[src/rtl/video_in.sv]
// video_in: receive side of the composite data-tape video link.
// Samples the played-back composite signal, recovers horizontal and vertical
// sync, qualifies active lines and extracts the data bytes between the start
// and end control markers of each active line.
//
// Ports:
//   clkin        sample clock (one ADC sample per cycle, 400 samples per line)
//   reset        synchronous, active-high reset
//   adc_in       8-bit digitized composite sample
//   data_out     recovered data byte (registered, one cycle after its sample)
//   data_valid   data_out holds a byte of the current line this cycle
//   line_ctrl    start marker of the current/last line was control-enabled
//   line_done    one-cycle pulse at the end (or abort) of each active line
//   line_ok      qualifies line_done: end marker class matches start marker class
//   field_toggle toggles once per detected vertical interval
//   locked       vertical sync acquired and no sync timeout since
module video_in #(
  parameter int SYNC_THRESH  = 20,
  parameter int GLITCH_MAX   = 3,
  parameter int HSYNC_MIN    = 20,
  parameter int BROAD_MIN    = 100,
  parameter int MARK_HI      = 120,
  parameter int ACTIVE_FIRST = 11,
  parameter int ACTIVE_LAST  = 253,
  parameter int TIMEOUT      = 800
) (
  input  logic       clkin,
  input  logic       reset,
  input  logic [7:0] adc_in,
  output logic [7:0] data_out,
  output logic       data_valid,
  output logic       line_ctrl,
  output logic       line_done,
  output logic       line_ok,
  output logic       field_toggle,
  output logic       locked
);

  typedef enum logic [2:0] {
    ST_SEARCH = 3'd0,
    ST_VBLANK = 3'd1,
    ST_LINE   = 3'd2,
    ST_DATA   = 3'd3,
    ST_END    = 3'd4
  } state_t;

  typedef enum logic [1:0] {
    PC_NONE  = 2'd0,
    PC_EQ    = 2'd1,
    PC_HSYNC = 2'd2,
    PC_BROAD = 2'd3
  } pulse_t;

  state_t      state_r;
  logic [7:0]  run_len_r;
  logic [15:0] pixel_r;
  logic [8:0]  hs_idx_r;
  logic        broad_seen_r;
  logic [7:0]  data_out_r;
  logic        data_valid_r;
  logic        line_ctrl_r;
  logic        line_done_r;
  logic        line_ok_r;
  logic        field_toggle_r;
  logic        locked_r;

  logic        below_s;
  logic        mark_hi_s;
  logic [7:0]  run_inc_s;
  logic        confirm_s;
  logic [15:0] pix_s;
  logic [8:0]  hs_inc_s;
  pulse_t      pulse_s;
  logic        at58_s;
  logic        go_line_s;
  logic        timeout_s;

  // Front end: threshold, run length, pixel position of this sample, pulse class
  always_comb begin
    below_s   = (adc_in < 8'(SYNC_THRESH));
    mark_hi_s = (adc_in >= 8'(MARK_HI));
    if (run_len_r == 8'd255) run_inc_s = 8'd255;
    else                     run_inc_s = run_len_r + 8'd1;
    // A run is only trusted once it outlasts a glitch; the pixel count is then
    // restarted retroactively so that the run's first sample was pixel 1.
    confirm_s = below_s && (run_len_r == 8'(GLITCH_MAX));
    if (confirm_s) pix_s = 16'(GLITCH_MAX + 1);
    else           pix_s = pixel_r + 16'd1;
    if (hs_idx_r == 9'd511) hs_inc_s = 9'd511;
    else                    hs_inc_s = hs_idx_r + 9'd1;
    pulse_s = PC_NONE;
    if (!below_s && (run_len_r > 8'(GLITCH_MAX))) begin
      if (run_len_r < 8'(HSYNC_MIN))      pulse_s = PC_EQ;
      else if (run_len_r < 8'(BROAD_MIN)) pulse_s = PC_HSYNC;
      else                                pulse_s = PC_BROAD;
    end else begin
      pulse_s = PC_NONE;
    end
    at58_s    = (pix_s == 16'd58);
    go_line_s = (hs_inc_s <= 9'(ACTIVE_LAST));
    timeout_s = (locked_r || (state_r != ST_SEARCH)) && (pix_s == 16'(TIMEOUT + 1));
  end

  // Sync tracking, line state machine and registered outputs
  always_ff @(posedge clkin) begin
    if (reset) begin
      state_r        <= ST_SEARCH;
      run_len_r      <= 8'd0;
      pixel_r        <= 16'd0;
      hs_idx_r       <= 9'd0;
      broad_seen_r   <= 1'b0;
      data_out_r     <= 8'd0;
      data_valid_r   <= 1'b0;
      line_ctrl_r    <= 1'b0;
      line_done_r    <= 1'b0;
      line_ok_r      <= 1'b0;
      field_toggle_r <= 1'b0;
      locked_r       <= 1'b0;
    end else begin
      run_len_r    <= below_s ? run_inc_s : 8'd0;
      pixel_r      <= pix_s;
      data_valid_r <= 1'b0;
      line_done_r  <= 1'b0;
      line_ok_r    <= 1'b0;
      case (state_r)
        ST_SEARCH: begin
          state_r <= ST_SEARCH;
        end
        ST_VBLANK: begin
          if (pulse_s == PC_HSYNC) begin
            hs_idx_r <= hs_inc_s;
            if (hs_inc_s == 9'(ACTIVE_FIRST)) begin
              state_r <= at58_s ? ST_DATA : ST_LINE;
              if (at58_s) line_ctrl_r <= mark_hi_s;
            end
          end
        end
        ST_LINE: begin
          // A sync before the start marker simply restarts the pixel count.
          if ((pulse_s == PC_HSYNC) && !go_line_s) begin
            hs_idx_r <= hs_inc_s;
            state_r  <= ST_VBLANK;
          end else begin
            if (pulse_s == PC_HSYNC) hs_idx_r <= hs_inc_s;
            if (at58_s) begin
              line_ctrl_r <= mark_hi_s;
              state_r     <= ST_DATA;
            end
          end
        end
        ST_DATA: begin
          if (confirm_s || timeout_s) begin
            line_done_r <= 1'b1;
            line_ok_r   <= 1'b0;
            state_r     <= ST_END;
          end else if ((pix_s >= 16'd59) && (pix_s <= 16'd389)) begin
            data_out_r   <= adc_in;
            data_valid_r <= 1'b1;
          end else if (pix_s == 16'd390) begin
            line_done_r <= 1'b1;
            line_ok_r   <= (mark_hi_s == line_ctrl_r);
            state_r     <= ST_END;
          end
        end
        ST_END: begin
          if (pulse_s == PC_HSYNC) begin
            hs_idx_r <= hs_inc_s;
            if (go_line_s) begin
              state_r <= at58_s ? ST_DATA : ST_LINE;
              if (at58_s) line_ctrl_r <= mark_hi_s;
            end else begin
              state_r <= ST_VBLANK;
            end
          end
        end
        default: begin
          state_r <= ST_SEARCH;
        end
      endcase
      if (pulse_s == PC_HSYNC) broad_seen_r <= 1'b0;
      if (timeout_s) begin
        locked_r     <= 1'b0;
        state_r      <= ST_SEARCH;
        broad_seen_r <= 1'b0;
      end
      // Broad pulses win over everything; a run of them toggles the field once.
      if (pulse_s == PC_BROAD) begin
        hs_idx_r     <= 9'd0;
        locked_r     <= 1'b1;
        state_r      <= ST_VBLANK;
        broad_seen_r <= 1'b1;
        if (!broad_seen_r) field_toggle_r <= ~field_toggle_r;
      end
    end
  end

  assign data_out     = data_out_r;
  assign data_valid   = data_valid_r;
  assign line_ctrl    = line_ctrl_r;
  assign line_done    = line_done_r;
  assign line_ok      = line_ok_r;
  assign field_toggle = field_toggle_r;
  assign locked       = locked_r;

endmodule

[config.mk]
export PLATFORM = ihp-sg13g2
export DESIGN_NAME = video_in
export DESIGN_NICKNAME = d
export VERILOG_FILES = /design/src/rtl/video_in.sv
export SDC_FILE = /design/constraint.sdc
export NUM_CORES = 1
export LEC_CHECK = 0
export ABC_AREA = 1
export BUFFER_PORTS_ARGS = -buffer_cell sg13g2_buf_2
export CAP_MARGIN = 5
export CORE_MARGIN = 25
export CORE_UTILIZATION = 35
export DETAILED_ROUTE_END_ITERATION = 10
export PLACE_DENSITY = 0.6
export SETUP_SLACK_MARGIN = 0.3
export SYNTH_ARGS = -nofsm -noshare
export SYNTH_HDL_FRONTEND = slang
export SYNTH_SLANG_ARGS = --single-unit
[constraint.sdc]
create_clock -name clkin -period 6.17 [get_ports clkin]
set_input_delay 0.617 -clock clkin [delete_from_list [all_inputs] [get_ports clkin]]
set_output_delay 0.617 -clock clkin [all_outputs]
set_load 0.03 [all_outputs]
# Word level (Yosys, flattened, before mapping)
# Index checks and enable logic that the tools add are counted.
# totals
ff_bits	51
input_bits	10
output_inout_bits	14
word_cells	122
# op_classes
addsub	3
order_cmp	8
eq_ne	28
n_mux	38
n_bitwise	6
n_reduce_logical	26
# ops
operator	count
$mux W9	3
$mux W3	8
$mux W1	19
$pmux W9 S2	1
$reduce_and A6 Y1	3
$add A16 B1 Y16 const B	1
$eq A16 B10 Y1 const B	1
$eq A16 B6 Y1 const B	1
$eq A16 B9 Y1 const B	1
$ge A16 B6 Y1 const B	1
$le A16 B9 Y1 const B	1
$lt A8 B5 Y1 const B	2
$mux W16	1
$ne A5 B5 Y1 const B	3
$ne A4 B4 Y1 const B	3
$pmux W3 S4	1
$ne A2 B2 Y1 const B	5
$add A9 B1 Y9 const B	1
$eq A9 B4 Y1 const B	1
$eq A9 B9 Y1 const B	1
$le A9 B8 Y1 const B	1
$ne A3 B3 Y1 const B	3
$reduce_bool A3 Y1	3
$add A8 B1 Y8 const B	1
other kinds (23)	43

# Longest topological paths before layout
# Gate-level depths: netlist of the first run.
# depth
depth_word	10
depth_mapped	20
depth_no_buf	20

# Least setup slack after synthesis of the first run
# OpenSTA, ideal clock, no wires.
# synth_timing
path_kind	input-to-reg
startpoint	in adc_in[6]
endpoint	reg state_r[0]
setup_time_ps	126
t_arrival_ps	2118
required_ps	6044
path_slack_ps	3926
stages	16
path_buffers	0
cell_sequence	nor3_1 -> nor2b_1 -> inv_1 -> nor3_1 -> nor3_1 -> nor2_1 -> inv_1 -> nor3_1 -> nand3b_1 -> nor3_1 -> nor2_1 -> nand3_1 -> nand3_1 -> nand2_1 -> nand2_1 -> a21oi_1
# synth_between
elab_chain_cells	10
word_cells_on_any_way	34
cone_classes	order compare (3); eq/ne (11); mux (12); reduce/logical (8)
# synth_lines
element	line_no	text
start: declaration	29	input logic [7:0] adc_in,
$lt A8 B5 Y1 *	80	below_s = (adc_in < 8'(SYNC_THRESH));
parallel branches: the longest is 9 deep, another holds $ge A16 B6 Y1	--	
end signal: assignment	133	state_r <= at58_s ? ST_DATA : ST_LINE;
end signal: assignment	169	state_r <= at58_s ? ST_DATA : ST_LINE;
end: declaration	54	state_t state_r;
# Every way passes the cells marked *. The select of a mux whose other input is x is not followed.
# A chain may end at the register's enable or synchronous reset.

# Worst setup path after layout of the first run
# layout_timing
startpoint	reg pixel_r[0]
endpoint	reg data_out_r[6], in the netlist data_out[6]
# layout_between
elab_chain_cells	7
word_cells_on_any_way	10
cone_classes	add/sub (1); order compare (2); eq/ne (1); mux (1); bitwise (1); reduce/logical (4)
# layout_lines
element	line_no	text
start: declaration	56	logic [15:0] pixel_r;
start signal: assignment	121	pixel_r <= pix_s;
$add A16 B1 Y16 *	88	else pix_s = pixel_r + 16'd1;
$mux W16 *	87	if (confirm_s) pix_s = 16'(GLITCH_MAX + 1);
parallel branches: the longest is 4 deep, another holds $ge A16 B6 Y1	--	
$reduce_and A3 Y1 (no line) *	--	
end signal: assignment	157	data_out_r <= adc_in;
end: declaration	59	logic [7:0] data_out_r;
# Every way passes the cells marked *.

==> results of run 1 <==
per-stage QoR:
stage               util [%]  area [um2]  instances  hold WS (ps)  setup WS, ps
detailed placement      40.5        5740        445           298          3380
floorplan                  -        5540        419           278          3930
global route            41.6        5890        459           336          3190
finish                  41.6        5890        459           304          3480
CTS                     41.6        5890        459           312          3500
global placement        40.5        5740        445           283          3440
sequential cells by signal, indices dropped and copies added, names as in the netlist:
name / cells
hs_idx_r: 9
state_r: 3
run_len_r: 8
data_valid: 1
line_ok: 1
line_ctrl: 1
data_out: 8
locked: 1
broad_seen_r: 1
line_done: 1
pixel_r: 16
field_toggle: 1
how the worst max path moves through the flow:
stage	startpoint	endpoint	slack, ps	cells past startpoint
5_1_grt	pixel_r[0]	data_out[6]	3190	19
6_report	pixel_r[0]	data_out[6]	3480	19
2_1_floorplan	adc_in[6]	state_r[0]	3930	16
3_3_place_gp	adc_in[6]	state_r[2]	3440	17
4_1_cts	pixel_r[0]	data_out[6]	3500	19
3_5_place_dp	adc_in[6]	state_r[0]	3380	18
synth_stat cells:
library cell | number | share of area, %
nor3_1 | 24 | 4.2
nor2b_1 | 5 | 0.88
a221oi_1 | 1 | 0.28
o21ai_1 | 28 | 4.9
nand2b_1 | 10 | 1.8
nand2_2 | 3 | 0.63
nand3b_1 | 2 | 0.49
nand2_1 | 32 | 4.5
buf_4 | 2 | 0.56
inv_1 | 60 | 6.3
buf_1 | 3 | 0.42
inv_2 | 1 | 0.14
nor2b_2 | 1 | 0.25
xnor2_1 | 9 | 2.5
dfrbpq_1 | 51 | 48
nor3_2 | 5 | 1.6
nand4_1 | 6 | 1.3
nand3_1 | 19 | 3.3
a21oi_1 | 43 | 7.5
nor2_2 | 3 | 0.63
nor2_1 | 48 | 6.7
xor2_1 | 1 | 0.28
buf_8 | 1 | 0.46
nor4_1 | 4 | 0.84
and2_1 | 6 | 1.1
tiehi | 1 | 0.14
power breakdown:
group,switching (W),internal [W]
Sequential,0.00000559,0.000457
Clock,0.0000729,0.0000562
Combinational,0.0000402,0.0000193
Total,0.000119,0.000532
layer usage:
layer / global-route usage [%] / vias up
Metal1: - / 1368
Metal2: 9.75 / 1109
Metal3: 7.63 / 27
Metal4: 0 / 0
Metal5: 0 / -
final cells by class:
class                   instances  area share, %
multi-input cells             250           38.3
flip-flops and latches         51           42.4
clock buffers                   9           2.22
inverters                      61           5.67
repair buffers                 32           4.65
tie cells                      51           6.28
clock inverters                 5          0.462
kinds of logic (layout without fill, tap and decap cells):
| family | after synthesis | in the layout | share of synthesized area, % |
|---|---|---|---|
| AO/OA/AOI/OAI | 72 | 72 | 12.7 |
| flip-flops | 51 | 51 | 48.3 |
| AND/OR/NAND/NOR | 168 | 168 | 28.1 |
| XOR/XNOR | 10 | 10 | 2.81 |
| buffers and inverters | 67 | 107 | 7.89 |
| other | 1 | 51 | 0.140 |
worst reg2reg max path: stages (launching register included):
cell,delay (ps)
dfrbpq_1,230
nand2_2,100
nor3_2,140
nand4_1,240
nor3_2,200
nand3_1,180
nor2_2,110
nand3_1,130
nand2_2,70
nor2_2,40
nor2b_2,60
nand2_2,70
nor3_2,150
nor2b_1,140
o21ai_1,90
nor2_2,140
buf_1,190
buf_1,150
o21ai_1,80
a21oi_1,70
==> out/metrics.cfg, run 1 <==
[outcome]
status=finished, final reports clean

[cells_and_area]
diodes=0
ff_latch_area_mm2=0.00250
fillers=927
drive_above_1_share_pct=9.80
layout_commonest_cell=inv_1
layout.nets=466
multi_input_area_mm2=0.00226
areaGrowthSynthToFinish_pct=13.9
layout_common_cells=inv_1 (65), dfrbpq_1 (51), tiehi (51)

[grt]
grtUsageTotal_pct=4.30
first_global_vias=2556
grt-ovfl-total=0
grt_max_degree=9
antenna_found_initial=0
grt_pass1_wl_um=14400

[setup_path]
cp_data_arrival_time_ps=2800
critical-path-top-delay-family=simple AND/OR/NAND/NOR gates
worstReg2RegStart=pixel_r[0]
worstPathRequired_ps=6280
max_stage_delay_ps=240
worst_setup_path_end_kind=flip-flop
crit_type=reg2reg
rr_worst_depth=19
regToRegEndpoint=data_out[6]
crit_path_cell_trace=nand2_2 > nor3_2 > nand4_1 > nor3_2 > nand3_1 > nor2_2 > nand3_1 > nand2_2 > nor2_2 > nor2b_2 > nand2_2 > nor3_2 > nor2b_1 > o21ai_1 > nor2_2 > buf_1 > buf_1 > o21ai_1 > a21oi_1
worst-path-buf-inv=2
cp_max_fo=8
critPathLaunchType=flip-flop
crit_slowest_cell=nand4_1
r2r_slack_ps=3480

[timing]
rsz0062_at_grt=no
setup_viol=0
min_period_over_period_pct=43.5
hold_viol=0
slew_headroom_pct=84.6
drv_fanout=0
tightestPinTransition_ps=387
fin_skew_ps=8.14
fmax_ghz=0.372
layout_min_cycle_time_ps=2690
report.final.slew_viol_count=0
setup_tns_ps=0

[power_and_ir_drop]
ir_worst_vdd_v=0.00198
power.density_mw_per_mm2=111
p_leak_nw=527
total_power_w=0.000651

[clock_network]
hold_buffers=0
root_buffer=buf_4
worstSkewPairLatency_ps=240
clock_sinks=51
h-tree-depth=3
post_cts_resized=0
cts_buffers=9
path_clk_slew_ps=50
cts_setup_buffers=0
cts_tree=done
cts_buffer_depth=2

[die]
dieArea_mm2=0.0294
taps=0
rows=31
start_util_pct=36.5
core_area_mm2=0.0142
die_y_um=172
die_width_um=172
io_pins=24

[hold_path]
min_to=field_toggle
hold_class=reg2reg
hold_depth=1
worstHoldStart=field_toggle

[yosys]
syn-instance-count=369
syn_area_mm2=0.00517
avgSynthCellArea_um2=14.0
yosysUniqueCellTypes=26
yosys_warnings=1
ys_seq_elements=51
synth_seq_area_share_pct=48.3

[routing]
dr.pass1.iters=4
postRouteAntennaNets=0
dr_wl_metal4_um=98
wl_metal3_um=4330
drc=0
drt_iter0_drc=125
wl_um=8760
vias_per_cell=5.46
vias=2504
drt-metal2-wl_um=4330
post_drt_wl_per_cell_um=19.1
topRoutingLayerUsed=Metal4

[placement]
place_congestion=0.511
hpwl_um=7100
io_buffers=23

[job]
cap_violations=0

Note: power is estimated with default switching activity, not from simulation.
==> run 2, diff against run 1 <==
- clock period: 6.17 -> 2.6 ns (I/O delays scaled with it)
==> run 2 against run 1 <==
Critical path depth decreased by 1. Fmax is 20% higher. Utilization is 1.8 points higher. Critical path type unchanged.
==> out/metrics.cfg, run 2 (synthesis gave the netlist of run 1 again) <==
[setup_path]
cp_data_arrival_time_ps=2350  ; -450 ps
worstPathRequired_ps=2700  ; -3580 ps
critPathLaunchType=flip-flop
worst_setup_path_end_kind=flip-flop
cp_max_fo=5  ; -3
crit_type=reg2reg

[grt]
top_usage_layer=Metal2
grt-ovfl-total=0  ; unchanged
metal2_usage_pct=9.44  ; -0.31 points
use_metal3_pct=7.71  ; +0.084 points
antenna_found_initial=0  ; unchanged
grt_pass1_wl_um=14400  ; +0.30%
grt_use_metal4_pct=0  ; unchanged
grt_max_degree=9  ; unchanged
grtUsageTotal_pct=4.25  ; -0.044 points
first_global_vias=2532  ; -0.94%

[timing]
hold_viol=0  ; unchanged
setup_viol=0  ; unchanged
drv_fanout=0  ; unchanged
layout_min_cycle_time_ps=2240  ; -444 ps
min_period_over_period_pct=86.2  ; +43 points
tightestPinTransition_ps=382  ; -4.76 ps
fin_skew_ps=6.82  ; -1.32 ps
slew_headroom_pct=84.8  ; +0.19 points
rsz0062_at_grt=yes
setup_tns_ps=0  ; unchanged
fmax_ghz=0.446  ; +20%
report.final.slew_viol_count=0  ; unchanged
setup_slack_ps=359  ; -3130 ps
holdWs_ps=196  ; -108 ps

[power_and_ir_drop]
ir_worst_vdd_v=0.00294  ; +49%
switching_share_pct=18.4  ; +0.21 points
p_comb_share_pct=9.7  ; +0.6 points
p_int_w=0.00127  ; +140%
seqPwrFrac_pct=70.4  ; -0.6 points
clock_power_share_pct=19.9  ; about the same
power.density_mw_per_mm2=254  ; +130%
p_switching_w=0.000287  ; +140%
p_leak_nw=516  ; -2.0%

[die]
core_area_mm2=0.0142  ; unchanged
taps=0  ; unchanged
die_y_um=172  ; unchanged
die_width_um=172  ; unchanged
rows=31  ; unchanged
start_util_pct=36.5  ; unchanged
io_pins=24  ; unchanged
dieArea_mm2=0.0294  ; unchanged

[cells_and_area]
areaGrowthSynthToFinish_pct=18.8
fin_area_mm2=0.00614  ; +4.2%
layout_commonest_cell=inv_1
layout.nets=491  ; +5.4%
diodes=0  ; unchanged
final_util_pct=43.3  ; +1.8 points
ff_latch_area_mm2=0.00250  ; +0.15%
top_regs=pixel_r x16, hs_idx_r x9
drive_above_1_share_pct=12.2  ; +2.4 points
multi_input_area_mm2=0.00228  ; +1.1%
layout_common_cells=inv_1 (64), tiehi (51), dfrbpq_1 (49)
largest-register=pixel_r
largest_reg_flops=16  ; unchanged
fillers=920  ; -0.76%

[clock_network]
h-tree-depth=3  ; unchanged
path_clk_slew_ps=50  ; about the same
clock_sinks=51  ; unchanged
cts_tree=done
worstSkewPairLatency_ps=240  ; about the same
root_buffer=buf_4
cts_buffers=9  ; unchanged
cts_buffer_depth=2  ; unchanged

[routing]
vias_per_cell=5.26  ; -3.6%
post_drt_wl_per_cell_um=18.4  ; -3.6%
drc=0  ; unchanged
drt_iter0_drc=100  ; -20%
wl_um=8910  ; +1.7%
vias=2545  ; +1.6%
postRouteAntennaNets=0  ; unchanged
dr.pass1.iters=4  ; unchanged

[hold_path]
hold_class=in2reg

[outcome]
status=finished, final reports clean

[placement]
hpwl_um=6900  ; -2.8%
preCtsSetupSlack_ps=206  ; -3180 ps
io_buffers=23  ; unchanged
placed_area_mm2=0.00574  ; +0.13%
place_congestion=0.515  ; +0.86%

[job]
cap_violations=0  ; unchanged

==> run 2: through the flow <==
stage                     power (W)  std cells
after floorplan             0.00121        419
after global placement      0.00125        446
after detailed placement    0.00125        446
after CTS                   0.00156        466
after global routing        0.00162        484
final                       0.00156        484
==> run 2: metal layers <==
metal   wire [um]  share of wire [%]
Metal2       4320                 49
Metal4        146                1.6
Metal5          0                  0
Metal3       4440                 50
==> run 2: worst max-delay path: stages, from the launching register on <==
cell and delay, ps:
dfrbpq_2 200, nand2_2 80, nor3_2 150, nand4_1 180, nor3_2 130, nand3_1 150
nor2_2 100, nand3_1 130, nand2_2 60, nor2_2 40, nor2b_2 60, nand2_2 70
nor3_2 120, nor2b_2 130, o21ai_1 80, nor2_2 160, buf_8 120, o21ai_1 50
a21oi_1 80
==> run 2: cell type report <==
cell class,instances,area share (%)
sequential,51,40.7
clock inverter,5,0.443
inverter,61,5.46
tie,51,6.02
multi-input combinational,250,37.2
clock buffer,9,2.13
timing repair buffer,57,8.03
==> run 2: worst paths after layout <==
kind	startpoint	end	slack (ps)	cells after the start
worst min-delay path	adc_in[0]	data_out[0]	200	3
worst max-delay path	pixel_r[0]	data_out[1]	360	18
worst max register to register	pixel_r[0]	data_out[1]	360	18
worst min register to register	field_toggle	field_toggle	300	1
==> run 2: what timing repair did <==
| item | 4_1_cts | 5_1_grt |
|---|---|---|
| endpoints found under the setup margin | 8 | 12 |
| setup buffers | 6 | 18 |
| hold buffers | 0 | 0 |
| pin swaps | 4 | 16 |
| cloned | 0 | 0 |
| resized for setup | 2 | 14 |
| hold endpoints to repair | 0 | 0 |
==> run 2: power by group through the flow <==
stage	clock [W]	combinational, W	sequential [W]
floorplan	0	0.000106	0.00111
global placement	0	0.000137	0.00111
detailed placement	0	0.000136	0.00111
CTS	0.000326	0.000137	0.00110
global route	0.000354	0.000172	0.00110
finish	0.000311	0.000151	0.00110
